## config.mk

```make
export PLATFORM = ihp-sg13g2
export DESIGN_NAME = seg7_scanner
export DESIGN_NICKNAME = d
export VERILOG_FILES = /design/src/rtl/seg7_scanner.sv
export SDC_FILE = /design/constraint.sdc
export NUM_CORES = 1
export LEC_CHECK = 0
export BUFFER_PORTS_ARGS = -buffer_cell sg13g2_buf_4
export CAP_MARGIN = 20
export CORE_MARGIN = 20
export CORE_UTILIZATION = 35
export CTS_CLUSTER_DIAMETER = 30
export CTS_CLUSTER_SIZE = 8
export DETAILED_ROUTE_END_ITERATION = 6
export GPL_ROUTABILITY_DRIVEN = 0
export PLACE_DENSITY = 0.65
export SYNTH_ARGS = -nofsm -noshare
export SYNTH_HDL_FRONTEND = slang
export SYNTH_SLANG_ARGS = --single-unit
```

## constraint.sdc

```tcl
create_clock -name clk -period 3 [get_ports clk]
set_clock_uncertainty 0.1 [all_clocks]
set_input_delay 0.15 -clock clk [delete_from_list [all_inputs] [get_ports clk]]
set_output_delay 0.15 -clock clk [all_outputs]
set_load 0.005 [all_outputs]
```

## src/rtl/seg7_scanner.sv

```systemverilog
// seg7_scanner: multiplexed hex 7-segment driver with a per-frame shadow register
// and optional leading-zero blanking. All display outputs are registered and
// change together, so an enable never pairs with another digit's segments.
module seg7_scanner #(
  parameter int unsigned DIGITS   = 8,
  parameter int unsigned SCAN_DIV = 100000,
  parameter int unsigned LZ_BLANK = 1
) (
  input  logic                  clk,
  input  logic                  rst,
  input  logic                  start,
  input  logic                  blank,
  input  logic                  load,
  input  logic [4*DIGITS-1:0]   value_in,
  input  logic [DIGITS-1:0]     dp_in,
  output logic [DIGITS-1:0]     led_en,
  output logic [6:0]            seg,
  output logic                  led_dp,
  output logic                  scanning
);

  localparam int unsigned VW = 4 * DIGITS;
  localparam int unsigned IW = (DIGITS > 1) ? $clog2(DIGITS) : 1;
  localparam int unsigned CW = $clog2(SCAN_DIV);

  typedef enum logic {IDLE, SCAN} state_t;

  state_t            state_q, state_d;
  logic [VW-1:0]     disp_val_q, disp_val_d;
  logic [DIGITS-1:0] disp_dp_q, disp_dp_d;
  logic [VW-1:0]     sh_val_q, sh_val_d;
  logic [DIGITS-1:0] sh_dp_q, sh_dp_d;
  logic [IW-1:0]     idx_q, idx_d;
  logic [CW-1:0]     cnt_q, cnt_d;
  logic [DIGITS-1:0] led_en_d;
  logic [6:0]        seg_d;
  logic              led_dp_d;
  logic              scanning_d;
  logic [3:0]        nib;
  logic              lz;

  // Hex nibble to active-low gfedcba pattern
  function automatic logic [6:0] hex_seg(input logic [3:0] n);
    logic [6:0] s;
    case (n)
      4'h0: s = 7'h40;
      4'h1: s = 7'h79;
      4'h2: s = 7'h24;
      4'h3: s = 7'h30;
      4'h4: s = 7'h19;
      4'h5: s = 7'h12;
      4'h6: s = 7'h02;
      4'h7: s = 7'h78;
      4'h8: s = 7'h00;
      4'h9: s = 7'h18;
      4'hA: s = 7'h08;
      4'hB: s = 7'h03;
      4'hC: s = 7'h27;
      4'hD: s = 7'h21;
      4'hE: s = 7'h06;
      default: s = 7'h0E;
    endcase
    return s;
  endfunction

  // True when digit k and every digit above it are zero (digit 0 never qualifies)
  function automatic logic lead_zero(input logic [VW-1:0] v, input logic [IW-1:0] k);
    logic nz;
    nz = 1'b0;
    for (int unsigned j = 0; j < DIGITS; j++) begin
      if (j >= 32'(k) && v[4*j +: 4] != 4'h0) nz = 1'b1;
    end
    return (k != '0) && !nz;
  endfunction

  // Next-state, datapath and next-output logic
  always_comb begin
    state_d    = state_q;
    disp_val_d = disp_val_q;
    disp_dp_d  = disp_dp_q;
    sh_val_d   = sh_val_q;
    sh_dp_d    = sh_dp_q;
    idx_d      = idx_q;
    cnt_d      = cnt_q;
    led_en_d   = '1;
    seg_d      = 7'h7F;
    led_dp_d   = 1'b1;
    scanning_d = 1'b0;
    nib        = 4'h0;
    lz         = 1'b0;

    if (blank) begin
      state_d = IDLE;
    end else if (start) begin
      state_d    = SCAN;
      disp_val_d = value_in;
      disp_dp_d  = dp_in;
      sh_val_d   = value_in;
      sh_dp_d    = dp_in;
      idx_d      = '0;
      cnt_d      = '0;
    end else begin
      case (state_q)
        SCAN: begin
          if (cnt_q == CW'(SCAN_DIV - 1)) begin
            cnt_d = '0;
            if (idx_q == IW'(DIGITS - 1)) begin
              // Frame boundary: pick up the latest shadow contents coherently
              idx_d      = '0;
              disp_val_d = sh_val_q;
              disp_dp_d  = sh_dp_q;
            end else begin
              idx_d = idx_q + IW'(1);
            end
          end else begin
            cnt_d = cnt_q + CW'(1);
          end
        end
        default: ;
      endcase
      if (load) begin
        sh_val_d = value_in;
        sh_dp_d  = dp_in;
      end
    end

    if (state_d == SCAN) begin
      scanning_d = 1'b1;
      nib        = disp_val_d[4*32'(idx_d) +: 4];
      lz         = (LZ_BLANK != 0) && lead_zero(disp_val_d, idx_d);
      if (!lz) begin
        led_en_d = ~(DIGITS'(1) << idx_d);
        seg_d    = hex_seg(nib);
        led_dp_d = ~disp_dp_d[idx_d];
      end
    end
  end

  // State, datapath and output registers
  always_ff @(posedge clk or posedge rst) begin
    if (rst) begin
      state_q    <= IDLE;
      disp_val_q <= '0;
      disp_dp_q  <= '0;
      sh_val_q   <= '0;
      sh_dp_q    <= '0;
      idx_q      <= '0;
      cnt_q      <= '0;
      led_en     <= '1;
      seg        <= 7'h7F;
      led_dp     <= 1'b1;
      scanning   <= 1'b0;
    end else begin
      state_q    <= state_d;
      disp_val_q <= disp_val_d;
      disp_dp_q  <= disp_dp_d;
      sh_val_q   <= sh_val_d;
      sh_dp_q    <= sh_dp_d;
      idx_q      <= idx_d;
      cnt_q      <= cnt_d;
      led_en     <= led_en_d;
      seg        <= seg_d;
      led_dp     <= led_dp_d;
      scanning   <= scanning_d;
    end
  end

endmodule
```

## ihp-sg13g2_excerpts/config.mk

```make
# From ihp-sg13g2/config.mk (excerpt)
# The design's config.mk overrides what is set with ?=.
export DONT_USE_CELLS += \
sg13g2_lgcp_1 \
sg13g2_sighold \
sg13g2_slgcp_1 \
sg13g2_dfrbp_2
export IO_PLACER_V ?= Metal2
export IO_PLACER_H ?= Metal3
export CORE_MARGIN ?= 17.5
export PLACE_DENSITY ?= 0.65
export MIN_ROUTING_LAYER    ?= Metal2
export MAX_ROUTING_LAYER    ?= Metal5
```

## ihp-sg13g2_excerpts/tech.lef

```lef
# From ihp-sg13g2/lef/sg13g2_tech.lef (excerpt)
LAYER Metal1
  TYPE ROUTING ;
  DIRECTION HORIZONTAL ;
  PITCH 0.42 ;
  WIDTH 0.16 ;
END Metal1
LAYER Metal2
  TYPE ROUTING ;
  DIRECTION VERTICAL ;
  PITCH 0.48 ;
  WIDTH 0.20 ;
END Metal2
LAYER Metal3
  TYPE ROUTING ;
  DIRECTION HORIZONTAL ;
  PITCH 0.42 ;
  WIDTH 0.20 ;
END Metal3
LAYER Metal4
  TYPE ROUTING ;
  DIRECTION VERTICAL ;
  PITCH 0.48 ;
  WIDTH 0.20 ;
END Metal4
LAYER Metal5
  TYPE ROUTING ;
  DIRECTION HORIZONTAL ;
  PITCH 0.42 ;
  WIDTH 0.20 ;
END Metal5
# From ihp-sg13g2/lef/sg13g2_stdcell.lef (excerpt)
SITE CoreSite
  CLASS CORE ;
  SIZE 0.48 BY 3.78 ;
END CoreSite
```

## ihp-sg13g2_excerpts/setRC.tcl

```tcl
# From ihp-sg13g2/setRC.tcl (excerpt)
# Resistance in kohm and capacitance in pF, per um of wire. Final timing uses extracted values instead.
set_layer_rc -layer Metal2 -resistance 2.53519E-03 -capacitance 1.69121E-04
set_layer_rc -layer Metal3 -resistance 1.54329E-03 -capacitance 1.82832E-04
set_layer_rc -layer Metal4 -resistance 6.31424E-04 -capacitance 1.66454E-04
set_layer_rc -layer Metal5 -resistance 6.84051E-04 -capacitance 8.57431E-05
set_wire_rc -signal -resistance 2.07259E-03 -capacitance 1.73072E-04
set_wire_rc -clock -resistance 2.48603E-03 -capacitance 1.44812E-04
```

## ihp-sg13g2_excerpts/cells.lib

```liberty
/* Parts of the Liberty data used for synthesis and timing (excerpt, values as in the source).
   Cells: for some kinds of gate, the type with the most total area after synthesis of run 1. Some
   cells of the worst setup path after layout of run 1 are included. Delay tables are given for some
   arcs of that path. Where several tables fit an arc's edges, the slowest sets its delay; tables
   that set no delay on this path are left out. Further tables are examples, with their first few
   index points only. Everything else is left out. */
/* ihp-sg13g2/lib/sg13g2_stdcell_typ_1p20V_25C.lib */
library (sg13g2_stdcell_typ_1p20V_25C) {
  delay_model : table_lookup;
  capacitive_load_unit (1,pf);
  leakage_power_unit : "1pW";
  time_unit : "1ns";
  voltage_unit : "1V";
  nom_temperature : 25;
  nom_voltage : 1.2;
  operating_conditions (sg13g2_stdcell_typ_1p20V_25C) {
    process : 1;
    temperature : 25;
    voltage : 1.2;
  }
  lu_table_template (TIMING_DELAY_7x7ds1) {
    variable_1 : input_net_transition;
    variable_2 : total_output_net_capacitance;
  }
  power_lut_template (passive_POWER_7x1ds1) {
    variable_1 : input_transition_time;
  }
  cell (sg13g2_a22oi_1) {
    area : 10.8486;
    cell_leakage_power : 138.865;
    pin (Y) {
      direction : "output";
      function : "!((A1*A2)+(B1*B2))";
      timing () {
        related_pin : "A2";
        timing_sense : negative_unate;
        timing_type : combinational;
        when : "(A1 * B1)";
        cell_rise (TIMING_DELAY_7x7ds1) {
          index_1 ("0.0186, 0.0966, 0.174, 0.3294, 0.6408, 1.263, 2.5074");
          index_2 ("0.001, 0.0234, 0.039, 0.0648, 0.108, 0.18, 0.3");
          values ( \
            "0.0613914, 0.19217, 0.281642, 0.430346, 0.678371, 1.09188, 1.78201", \
            "0.0914372, 0.225951, 0.315976, 0.46448, 0.713476, 1.12657, 1.81727", \
            "0.110246, 0.254308, 0.345001, 0.493732, 0.742196, 1.15669, 1.84546", \
            "0.135567, 0.304329, 0.400462, 0.552075, 0.801306, 1.21529, 1.90483", \
            "0.166234, 0.383976, 0.495571, 0.660718, 0.918833, 1.33579, 2.02576", \
            "0.19977, 0.497113, 0.636707, 0.833165, 1.12242, 1.56313, 2.26241", \
            "0.24372, 0.647254, 0.836079, 1.09066, 1.4424, 1.95054, 2.70573" \
          );
        }
      }
    }
    pin (A1) {
      direction : "input";
      capacitance : 0.00310361;
      rise_capacitance : 0.00308057;
      fall_capacitance : 0.00312665;
    }
    pin (A2) {
      direction : "input";
      capacitance : 0.00309569;
      rise_capacitance : 0.00314706;
      fall_capacitance : 0.00304433;
    }
    pin (B1) {
      direction : "input";
      capacitance : 0.00303787;
      rise_capacitance : 0.00317505;
      fall_capacitance : 0.0029007;
    }
    pin (B2) {
      direction : "input";
      capacitance : 0.00301539;
      rise_capacitance : 0.00307879;
      fall_capacitance : 0.002952;
    }
  }
  cell (sg13g2_buf_1) {
    area : 7.2576;
    pin (X) {
      direction : "output";
      function : "A";
      timing () {
        related_pin : "A";
        timing_sense : positive_unate;
        timing_type : combinational;
        cell_rise (TIMING_DELAY_7x7ds1) {
          index_1 ("0.0186, 0.0966, 0.174, 0.3294, 0.6408, 1.263, 2.5074");
          index_2 ("0.001, 0.0234, 0.039, 0.0648, 0.108, 0.18, 0.3");
          values ( \
            "0.0497009, 0.115315, 0.158891, 0.230819, 0.350969, 0.551218, 0.884669", \
            "0.0829743, 0.149228, 0.192875, 0.26469, 0.385024, 0.585176, 0.91895", \
            "0.103788, 0.170779, 0.214343, 0.286279, 0.406452, 0.606907, 0.940268", \
            "0.132908, 0.202704, 0.246186, 0.317797, 0.437829, 0.63809, 0.971759", \
            "0.172056, 0.249008, 0.292117, 0.363637, 0.483223, 0.683356, 1.01661", \
            "0.224761, 0.315172, 0.358203, 0.429152, 0.5489, 0.747993, 1.08054", \
            "0.295565, 0.406667, 0.45348, 0.525325, 0.64542, 0.845755, 1.1786" \
          );
        }
      }
    }
    pin (A) {
      direction : "input";
      capacitance : 0.00226339;
      rise_capacitance : 0.00229273;
      fall_capacitance : 0.00223405;
    }
  }
  cell (sg13g2_dfrbpq_1) {
    area : 48.9888;
    cell_leakage_power : 510.516;
    pin (Q) {
      direction : "output";
      function : "IQ";
    }
    pin (CLK) {
      direction : "input";
      capacitance : 0.00276968;
      rise_capacitance : 0.00296935;
      fall_capacitance : 0.00253673;
      internal_power () {
        rise_power (passive_POWER_7x1ds1) {
          index_1 ("0.0186, 0.0966, 0.174");
          values ( \
            "0.0110468, 0.0106605, 0.0106869" \
          );
        }
      }
    }
    pin (D) {
      direction : "input";
      capacitance : 0.00141962;
      rise_capacitance : 0.00140953;
      fall_capacitance : 0.00142972;
    }
    pin (RESET_B) {
      direction : "input";
      capacitance : 0.00508666;
      rise_capacitance : 0.00509659;
      fall_capacitance : 0.00507838;
    }
    ff (IQ,IQN) {
      clear : "RESET_B'";
      clocked_on : "CLK";
      next_state : "D";
    }
  }
  cell (sg13g2_inv_1) {
    area : 5.4432;
    cell_leakage_power : 63.0032;
    pin (Y) {
      direction : "output";
      function : "!(A)";
    }
    pin (A) {
      direction : "input";
      capacitance : 0.00286745;
      rise_capacitance : 0.0029192;
      fall_capacitance : 0.00281571;
    }
  }
  cell (sg13g2_mux2_1) {
    area : 18.144;
    cell_leakage_power : 246.339;
    pin (X) {
      direction : "output";
      function : "(!S*A0)+(S*A1)";
    }
    pin (A0) {
      direction : "input";
      capacitance : 0.00278055;
      rise_capacitance : 0.00282301;
      fall_capacitance : 0.00273808;
    }
    pin (A1) {
      direction : "input";
      capacitance : 0.00288461;
      rise_capacitance : 0.0029269;
      fall_capacitance : 0.00284232;
    }
    pin (S) {
      direction : "input";
      capacitance : 0.00505031;
      rise_capacitance : 0.00509659;
      fall_capacitance : 0.00500403;
    }
  }
  cell (sg13g2_o21ai_1) {
    area : 9.072;
    cell_leakage_power : 126.64;
    pin (Y) {
      direction : "output";
      function : "!((A1+A2)*B1)";
    }
    pin (A1) {
      direction : "input";
      capacitance : 0.00337155;
      rise_capacitance : 0.00346418;
      fall_capacitance : 0.00327892;
    }
    pin (A2) {
      direction : "input";
      capacitance : 0.0033406;
      rise_capacitance : 0.00352754;
      fall_capacitance : 0.00315366;
    }
    pin (B1) {
      direction : "input";
      capacitance : 0.00320963;
      rise_capacitance : 0.00329962;
      fall_capacitance : 0.00311964;
    }
  }
}
```

=== Use of the excerpt's cells after synthesis of run 1 ===
{| class="wikitable"
|+ Cells by type
! cell !! number !! area of all instances (um^2)
|-
| dfrbpq_1 || 117 || 5,731.7
|-
| a22oi_1 || 73 || 791.9
|-
| mux2_1 || 42 || 762.0
|-
| o21ai_1 || 58 || 526.2
|-
| inv_1 || 59 || 321.1
|-
| buf_1 || 29 || 210.5
|-
| other types (29) || 259 || 2,672.6
|-
| all cells || 637 || 11,016.1
|}

=== Cell delays on the worst setup path of the routed design of run 1 ===
Loads are pin plus wire capacitance. Wire resistance can move a delay away from a plain table lookup.

* Path kind: register to register
* Clock arrival at the launching flip-flop: 0.3633 ns

{| class="wikitable"
|+ Arcs
! cell !! pins !! edge in and out !! wire delay to the input (ns) !! slew at the input (ns) !! fanout !! output load (pF) !! cell delay (ns)
|-
| dfrbpq_1 || CLK -> Q || rise -> rise || 0.0000 || 0.0228 || 4 || 0.0216 || 0.2181
|-
| nand2_1 || A -> Y || rise -> fall || 0.0003 || 0.0947 || 6 || 0.0296 || 0.1898
|-
| nor4_2 || A -> Y || fall -> rise || 0.0005 || 0.1771 || 2 || 0.0074 || 0.1928
|-
| nand4_1 || B -> Y || rise -> fall || 0.0000 || 0.1330 || 4 || 0.0276 || 0.3282
|-
| buf_2 || A -> X || fall -> fall || 0.0007 || 0.3273 || 8 || 0.0339 || 0.2038
|-
| buf_2 || A -> X || fall -> fall || 0.0007 || 0.0720 || 4 || 0.0191 || 0.1105
|-
| a22oi_1 || A2 -> Y || fall -> rise || 0.0002 || 0.0422 || 1 || 0.0050 || 0.0938
|-
| o21ai_1 || A2 -> Y || rise -> fall || 0.0000 || 0.0932 || 3 || 0.0217 || 0.1591
|-
| nor4_1 || C -> Y || fall -> rise || 0.0003 || 0.1477 || 1 || 0.0168 || 0.3255
|-
| nand4_1 || C -> Y || rise -> fall || 0.0004 || 0.3309 || 2 || 0.0104 || 0.2378
|-
| a22oi_1 || A2 -> Y || fall -> rise || 0.0001 || 0.1690 || 1 || 0.0031 || 0.1226
|-
| buf_1 || A -> X || rise -> rise || 0.0000 || 0.0837 || 7 || 0.0477 || 0.2108
|-
| nor4_2 || A -> Y || rise -> fall || 0.0012 || 0.1990 || 1 || 0.0021 || 0.0890
|}

* Arrival: 2.8497 ns
* Required time: 3.1432 ns
* Slack: 0.2934 ns

==> results of run 1 <==
-- cell usage after synthesis --
cell type	count	share of area, %
buf_8	2	0.43
nor3_2	6	0.89
a22oi_1	73	7.2
a21o_1	3	0.35
nor3_1	7	0.58
and3_1	4	0.46
nor4_1	13	1.3
dfrbpq_1	117	52
or3_1	1	0.12
or4_1	5	0.66
a21oi_1	16	1.3
o21ai_1	58	4.8
nor4_2	3	0.59
a221oi_1	23	3.0
or2_1	8	0.66
a21o_2	1	0.13
buf_4	4	0.53
buf_2	11	0.91
nand2_2	1	0.099
nand2_1	36	2.4
inv_1	59	2.9
nand4_1	5	0.49
nor2b_1	22	1.8
nand2b_1	13	1.1
mux2_1	42	6.9
a21oi_2	3	0.40
nand2b_2	2	0.26
xor2_1	2	0.26
nand3_1	13	1.1
and4_1	5	0.66
nor2_1	34	2.2
and2_1	10	0.82
xnor2_1	5	0.66
buf_1	29	1.9
nand3b_1	1	0.12
-- cell type report --
cell class              count  area (um2)  share of cell area (%)
clock buffers              49        1500                    10.5
multi-input cells         415        4550                    31.8
flip-flops and latches    117        5730                    40.0
repair buffers            183        2160                    15.0
clock inverters            11        59.9                   0.418
inverters                  59         321                    2.24
-- report_power, final --
| group | internal, mW | switching [mW] | total [mW] |
|---|---|---|---|
| logic | 0.225 | 0.223 | 0.448 |
| clock network | 1.59 | 0.626 | 2.21 |
| registers | 2.30 | 0.0543 | 2.36 |
-- logic make-up after synthesis --
logic type      share of synthesized area, %
simple gates                            16.3
mux                                     6.92
flops                                   52.0
xor+xnor                               0.922
buf+inv                                 6.69
compound gates                          17.2
-- per-stage QoR --
stage | instances | power, mW
CTS | 834 | 5.02
finish | 834 | 5.02
floorplan | 637 | 2.63
detailed placement | 733 | 2.78
global route | 834 | 5.17
global placement | 733 | 2.77
-- registers in the layout, indices dropped and copies added, names as in the netlist --
name and count:
cnt_q 17, sh_val_q 32, sh_dp_q 8, idx_q 3, led_dp 1, scanning 1
seg 7, disp_val_q 32, disp_dp_q 8, led_en 8
-- worst min-delay path by stage --
| stage | from | to | slack (ns) | cells after the start |
|---|---|---|---|---|
| finish | start | cnt_q[11] | 0.03 | 4 |
| global route | start | cnt_q[11] | 0.02 | 4 |
| CTS | start | cnt_q[11] | 0.02 | 4 |
| detailed placement | sh_val_q[13] | sh_val_q[13] | 0.18 | 2 |
| global placement | sh_val_q[13] | sh_val_q[13] | 0.18 | 2 |
| floorplan | sh_val_q[13] | sh_val_q[13] | 0.16 | 2 |
-- metal layers --
| metal | wire length (um) | vias up | share of wire (%) | GRT usage (%) |
|---|---|---|---|---|
| Metal1 | - | 2761 | - | - |
| Metal3 | 11600 | 147 | 47 | 11.6 |
| Metal4 | 779 | 2 | 3.2 | 0 |
| Metal2 | 12100 | 2529 | 50 | 16.5 |
| Metal5 | 12 | - | 0.049 | 0 |
-- tightest hold or removal path, stage by stage --
cell and delay (ns):
buf_4 0.08, nor2_1 0.11, nand2_1 0.06, o21ai_1 0.06
==> impl_metrics.tcl, run 1 <==
set metrics [dict create \
    rr_worst_depth 12 \
    cp_data_required_time_ns 3.14 \
    path_buf_inv 3 \
    cts_htree_levels 5 \
    tritoncts "built" \
    clock.fmax_mhz 369 \
    die_w_um 217 \
    initial_core_util_pct 35.8 \
    n_antenna_cell 0 \
    postRouteAntennaNets 0 \
    dp_hpwl_um 18500 \
    grt_setup_unrepaired "no" \
    cp_max_fo 8 \
    hold_viol_final 0 \
    endpoint_kind "flop" \
    cts_setup_buffers 0 \
    status "finished, violations left" \
    gr-total-overflow 0 \
    r2r_setup_slack_ns 0.29 \
    fin_util_pct 46.5 \
    setup_tns_ns 0 \
    cp.arrival_ns 2.85 \
    num_vias 5439 \
    yosysWarnings 1 \
    final_area_um2 14300 \
    syn_avg_cell_area_um2 17.3 \
    p_per_area_nw_per_um2 350 \
    cts-hold-fix-buffers 41 \
    cts_resized 0 \
    crit_path_end "seg[3]" \
    cp_slowest_cell "nand4_1" \
    r2r-end "seg[3]" \
    grt_antenna_before_repair 0 \
    cts_buffers 49 \
    netlist_area_um2 11000 \
    cp_top_family "simple AND/OR/NAND/NOR gates" \
    hold_path.class "input port to flop" \
    p_leak_nw 1140 \
    path_cells "nand2_1 > nor4_2 > nand4_1 > buf_2 > buf_2 > a22oi_1 > o21ai_1 > nor4_1 > nand4_1 > a22oi_1 > buf_1 > nor4_2" \
    max_stage_delay_ns 0.33 \
    die_h_um 217 \
    slew_violations 0 \
    post-route-period-util_pct 90.2 \
    fin_crit_ns 2.71 \
    postPlaceCellArea_um2 12100 \
    drc_errors 0 \
    rows 46 \
    hold_ws_ns 0.0282 \
    cap_violations 0 \
    grt_pass1_wl_um 37700 \
    vias_per_cell 6.52 \
    wirelength_um 24500 \
    final_cell_mix "117 x dfrbpq_1, 74 x buf_1, 73 x a22oi_1, 70 x inv_1, 61 x buf_4" \
    vdd_drop_max_uv 16100 \
    path_depth 12 \
    io_buffers 61 \
    tightestPinTransition_ns 0.599 \
    nets 870 \
    grt_max_degree 17 \
    yosysUniqueCellTypes 35 \
    wl_per_cell_um 29.3 \
    dr.pass1.iters 4 \
    ys_ff_latch 117 \
    ys_seq_area_share_pct 52.0 \
    setup_violations 0 \
    die_area_um2 47300 \
    critPathLaunchType "flop" \
    cts-root-buf "buf_8" \
    grt_usage_pct 6.88 \
    io_pins 62 \
    drv_fanout 1 \
    r2r_start "cnt_q[0]" \
    layout_setup_ws_ns 0.293 \
    clk_latency_ns 0.37 \
    relSlewSlack_pct 76.1 \
    nFillCells 1781 \
    final_common_cell "dfrbpq_1" \
    cts.sinks 117 \
    path_clk_slew_ns 0.02 \
    syn_to_final_growth_pct 30.0 \
    tap_cells 0 \
    clk_path_buf_depth 3 \
    criticalPathCategory "flop to flop" \
    syn_inst 637 \
    grt_pass1_vias 5524 \
    cp-startpoint "cnt_q[0]" \
    core_um2 30800 \
    layout-drive-gt1-share_pct 15.9 \
    drt_iter0_markers 251 \
    failed_checks "max-fanout violations" \
    dp_slack_ns 0.333 \
    postSynthNetCount 682 \
]
Power figures use the tool's default switching activity.
==> run 2: changes to the inputs <==
--- a/config.mk
+++ b/config.mk
@@ -15,4 +15,5 @@
 export GPL_ROUTABILITY_DRIVEN = 0
 export PLACE_DENSITY = 0.65
+export RECOVER_POWER = 50
 export SYNTH_ARGS = -nofsm -noshare
 export SYNTH_HDL_FRONTEND = slang
==> constraint.sdc (replaced) <==
create_clock -name clk -period 3 [get_ports clk]
set_clock_uncertainty 0.1 [all_clocks]
set_input_delay 0.3 -clock clk [delete_from_list [all_inputs] [get_ports clk]]
set_output_delay 0.3 -clock clk [all_outputs]
set_load 0.005 [all_outputs]
==> impl_metrics.tcl, run 2 (same netlist as run 1, synthesis figures left out) <==
set metrics [dict create \
    cts_htree_levels 5 \
    multi_input_area_um2 4550 \
    wl_metal4_um 916 \
    grt_setup_unrepaired "no" \
    num_vias 5296 \
    io_pins 62 \
    hold_path.class "input port to flop" \
    tightestPinTransition_ns 0.680 \
    layout_setup_ws_ns 0.303 \
    wirelength_um 24400 \
    slew_violations 0 \
    power.total_mw 5.00 \
    die_h_um 217 \
    nets 829 \
    wl_per_cell_um 30.8 \
    relSlewSlack_pct 72.9 \
    fin_crit_ns 2.70 \
    cp_max_fo 8 \
    initial_core_util_pct 35.8 \
    cp.arrival_ns 2.84 \
    r2r_start "cnt_q[2]" \
    syn_to_final_growth_pct 24.0 \
    gr-total-overflow 0 \
    clk_path_buf_depth 3 \
    rows 46 \
    cts-root-buf "buf_8" \
    dr.pass1.iters 4 \
    worst_path_most_repeated_cell "buf_1" \
    post-route-period-util_pct 89.9 \
    die_w_um 217 \
    r2r_setup_slack_ns 0.30 \
    rr_worst_depth 12 \
    drc_errors 0 \
    final_area_um2 13700 \
    clock.fmax_mhz 371 \
    die_area_um2 47300 \
    tap_cells 0 \
    cp-startpoint "cnt_q[2]" \
    wl_metal3_um 11700 \
    critPathLaunchType "flop" \
    wl_metal2_um 11800 \
    hold_viol_final 0 \
    final_common_cell "dfrbpq_1" \
    nFillCells 1812 \
    setup_violations 0 \
    criticalPathCategory "flop to flop" \
    path_cells "nand3_1 > nor4_2 > nand4_1 > buf_1 > buf_1 > a22oi_1 > nand2_1 > nor4_1 > nand4_1 > a22oi_1 > buf_1 > nor4_2" \
    core_um2 30800 \
    cp_data_required_time_ns 3.15 \
    status "finished, violations left" \
    dp_hpwl_um 18200 \
    grt_pass1_vias 5458 \
    cp_slowest_cell "nand4_1" \
    endpoint_kind "flop" \
    cts_buffers 49 \
    cap_violations 0 \
    seq_area_um2 5730 \
    largest_registers "disp_val_q x32, sh_val_q x32, cnt_q x17" \
    postPlaceCellArea_um2 12100 \
    layout-drive-gt1-share_pct 14.0 \
    clk_latency_ns 0.37 \
    place_inst 730 \
    grt_antenna_before_repair 0 \
    failed_checks "max-fanout violations" \
    path_clk_slew_ns 0.02 \
    drv_fanout 1 \
    crit_path_end "seg[3]" \
    grt_pass1_wl_um 37300 \
    setup_tns_ns 0 \
    vias_per_cell 6.68 \
    drt_iter0_markers 245 \
    grt_max_degree 17 \
    grt_usage_pct 6.87 \
    postRouteAntennaNets 0 \
    io_buffers 61 \
    layoutNonFillerInstCount 793 \
    cts-hold-fix-buffers 0 \
    r2r-end "seg[3]" \
    n_antenna_cell 0 \
    whs_path_depth 2 \
    max_stage_delay_ns 0.34 \
    p_leak_nw 1170 \
    final_cell_mix "117 x dfrbpq_1, 76 x buf_1, 73 x a22oi_1, 70 x inv_1, 58 x o21ai_1" \
    dp_slack_ns 0.373 \
    cts_setup_buffers 0 \
    cts_resized 0 \
    tritoncts "built" \
    p_per_area_nw_per_um2 366 \
    cts.sinks 117 \
    vdd_drop_max_uv 29900 \
]
## run 2: cell types whose count changed in the layout (fill, tap and decap cells not counted), sizes merged
cell	delta
dlygate4sd2	+17
dlygate4sd3	-38
buf	-20
## run 2: metrics by stage
step	utilization [%]	hold WS (ns)
finish	44.4	0.0270
global route	44.4	0.00582
global placement	39.2	0.185
CTS	44.2	0.0104
detailed placement	39.2	0.184
floorplan	-	0.163
## run 2: layout make-up
class / count / area share (%)
Clock buffer: 49 / 11.0
Inverter: 59 / 2.35
Timing Repair Buffer: 142 / 11.0
Multi-Input combinational cell: 415 / 33.3
Clock inverter: 11 / 0.438
Sequential cell: 117 / 41.9
## run 2: how the worst min path moves through the flow
stage / slack [ns] / to / startpoint
after floorplan: 0.16 / sh_val_q[13] / sh_val_q[13]
after global placement: 0.18 / sh_val_q[13] / sh_val_q[13]
after detailed placement: 0.18 / sh_val_q[13] / sh_val_q[13]
after CTS: 0.01 / sh_val_q[11] / value_in[11]
after global routing: 0.006 / sh_dp_q[6] / dp_in[6]
final: 0.03 / sh_dp_q[7] / dp_in[7]
## run 2: routing by layer
layer   up-vias  global-route usage (%)  share of wire [%]
Metal5        -                       0              0.098
Metal4        6                   0.186                3.7
Metal3      162                    11.9                 48
Metal2     2447                    15.9                 48
Metal1     2681                       -                  -
## run 2: power by group
group          internal (mW)  switching, mW
sequential              2.30         0.0553
clock                   1.59          0.645
combinational          0.194          0.214
total                   4.09          0.915
## run 2: critical path: cells and delay by family (launching register included)
| kind | cells | cell delay, ns |
|---|---|---|
| AND/OR/NAND/NOR | 7 | 1.46 |
| flip-flops | 1 | 0.19 |
| buffers and inverters | 3 | 0.58 |
| AO/OA/AOI/OAI | 2 | 0.24 |
==> run 3: changes to the inputs <==
PLACE_DENSITY = 0.56   (was 0.65)
==> impl_metrics.tcl, run 3 (same netlist as run 1, synthesis figures left out) <==
set metrics [dict create \
    cp-startpoint "cnt_q[2]" \
    place_inst 727 \
    r2r-end "seg[0]" \
    sw_frac_of_total_pct 18.3 \
    grt_setup_unrepaired "no" \
    n_antenna_cell 0 \
    final_common_cell "dfrbpq_1" \
    max_stage_delay_ns 0.32 \
    internal_power_mw 4.09 \
    setup_violations 0 \
    gr-total-overflow 0 \
    clkPwrFrac_pct 44.6 \
    io_pins 62 \
    critPathLaunchType "flop" \
    clk_path_buf_depth 3 \
    grt_antenna_before_repair 0 \
    status "finished, violations left" \
    grt_usage_pct 7.16 \
    fin_crit_ns 2.70 \
    cp_data_required_time_ns 3.13 \
    wl_metal4_um 987 \
    nets 828 \
    r2r_start "cnt_q[2]" \
    cts.sinks 117 \
    wl_per_cell_um 32.0 \
    path_clk_slew_ns 0.02 \
    rows 46 \
    dr.pass1.iters 4 \
    cap_violations 0 \
    die_h_um 217 \
    wl_metal2_um 12600 \
    num_vias 5443 \
    share_comb_of_total_power_pct 8.2 \
    io_buffers 61 \
    wl_metal3_um 11700 \
    clk_latency_ns 0.36 \
    largest_registers "disp_val_q x32, sh_val_q x32, cnt_q x17" \
    tightestPinTransition_ns 0.956 \
    relSlewSlack_pct 61.9 \
    grt_pass1_vias 5662 \
    grt_max_degree 17 \
    postPlaceCellArea_um2 12100 \
    wirelength_um 25300 \
    grt_pass1_wl_um 39500 \
    cts_buffers 49 \
    die_w_um 217 \
    p_per_area_nw_per_um2 365 \
    clock.fmax_mhz 370 \
    core_um2 30800 \
    path_buf_inv 3 \
    slew_violations 0 \
    cts-root-buf "buf_8" \
    setup_tns_ns 0 \
    initial_core_util_pct 35.8 \
    p_leak_nw 1160 \
    tritoncts "built" \
    syn_to_final_growth_pct 24.3 \
    cp_max_fo 8 \
    drv_fanout 1 \
    tap_cells 0 \
    layout-drive-gt1-share_pct 14.4 \
    post-route-period-util_pct 90.2 \
    p_sw_mw 0.913 \
    dp_hpwl_um 19400 \
    final_area_um2 13700 \
    layoutNonFillerInstCount 792 \
    sequentialPowerShare_pct 47.2 \
    hold_path.class "input port to flop" \
    cts_resized 0 \
    rr_worst_depth 12 \
    drt_iter0_markers 250 \
    vdd_drop_max_uv 4910 \
    cp_top_family "simple AND/OR/NAND/NOR gates" \
    hold_viol_final 0 \
    cp.arrival_ns 2.83 \
    r2r_setup_slack_ns 0.30 \
    final_cell_mix "117 x dfrbpq_1, 74 x buf_1, 73 x a22oi_1, 70 x inv_1, 58 x o21ai_1" \
    failed_checks "max-fanout violations" \
    cts_htree_levels 5 \
    postRouteAntennaNets 0 \
    path_cells "nand3_1 > nor4_2 > nand4_1 > buf_2 > buf_1 > a22oi_1 > o21ai_1 > nor4_1 > nand4_1 > a22oi_1 > buf_8 > a221oi_1" \
    drc_errors 0 \
    crit_path_end "seg[0]" \
    endpoint_kind "flop" \
    cp_slowest_cell "nand4_1" \
    criticalPathCategory "flop to flop" \
    die_area_um2 47300 \
    vias_per_cell 6.87 \
    path_depth 12 \
]
==> run 3: cell types whose count changed in the layout (fill, tap and decap cells not counted) <==
cell | previous run | this run
buf_8 | 33 | 36
buf_1 | 76 | 74
dlygate4sd2_1 | 17 | 16
dlygate4sd3_1 | 3 | 2
==> run 3: per-layer routing <==
metal | vias to the layer above | track usage (%) | share of wire, %
Metal1 | 2694 | - | -
Metal2 | 2563 | 17.2 | 50
Metal3 | 180 | 12.0 | 46
Metal4 | 6 | 0.0278 | 3.9
Metal5 | - | 0 | 0.15
==> run 3: what timing repair did <==
action / in CTS / in global routing
hold endpoints to repair: 0 / 2
setup endpoints to repair: 0 / 7
setup buffers: 0 / 3
hold buffers: 0 / 2
==> run 3: metrics by stage <==
| step | hold WS [ns] | total power [mW] | setup WS [ns] | util (%) |
|---|---|---|---|---|
| 2_1_floorplan | 0.163 | 2.63 | 0.387 | - |
| 3_3_place_gp | 0.187 | 2.78 | 0.211 | 39.2 |
| 3_5_place_dp | 0.202 | 2.79 | 0.0916 | 39.2 |
| 4_1_cts | 0.00658 | 5.02 | 0.0756 | 44.3 |
| 5_1_grt | 0.00306 | 5.16 | 0.0872 | 44.5 |
| 6_report | 0.0317 | 5.00 | 0.295 | 44.5 |
==> run 3: final cells by class <==
| type | instances | area (um2) |
|---|---|---|
| fill | 1822 | 17100 |
| sequential | 117 | 5730 |
| multi-input combinational | 415 | 4550 |
| timing repair buffer | 141 | 1520 |
| clock buffer | 49 | 1500 |
| inverter | 59 | 321 |
| clock inverter | 11 | 59.9 |
==> run 3: how the worst min path moves through the flow <==
stage,to,from,cells after the start
floorplan,sh_val_q[13],sh_val_q[13],2
global placement,cnt_q[1],cnt_q[1],1
detailed placement,cnt_q[9],cnt_q[9],1
CTS,sh_val_q[24],value_in[24],2
global route,sh_val_q[26],value_in[26],2
finish,sh_dp_q[3],dp_in[3],2
==> run 3: power groups by stage <==
stage                     registers (mW)  clock network [mW]  logic, mW
after floorplan                     2.36                   0      0.265
after global placement              2.37                   0      0.405
after detailed placement            2.37                   0      0.413
after CTS                           2.36                2.24      0.417
after global routing                2.37                2.33      0.454
final                               2.36                2.23      0.412
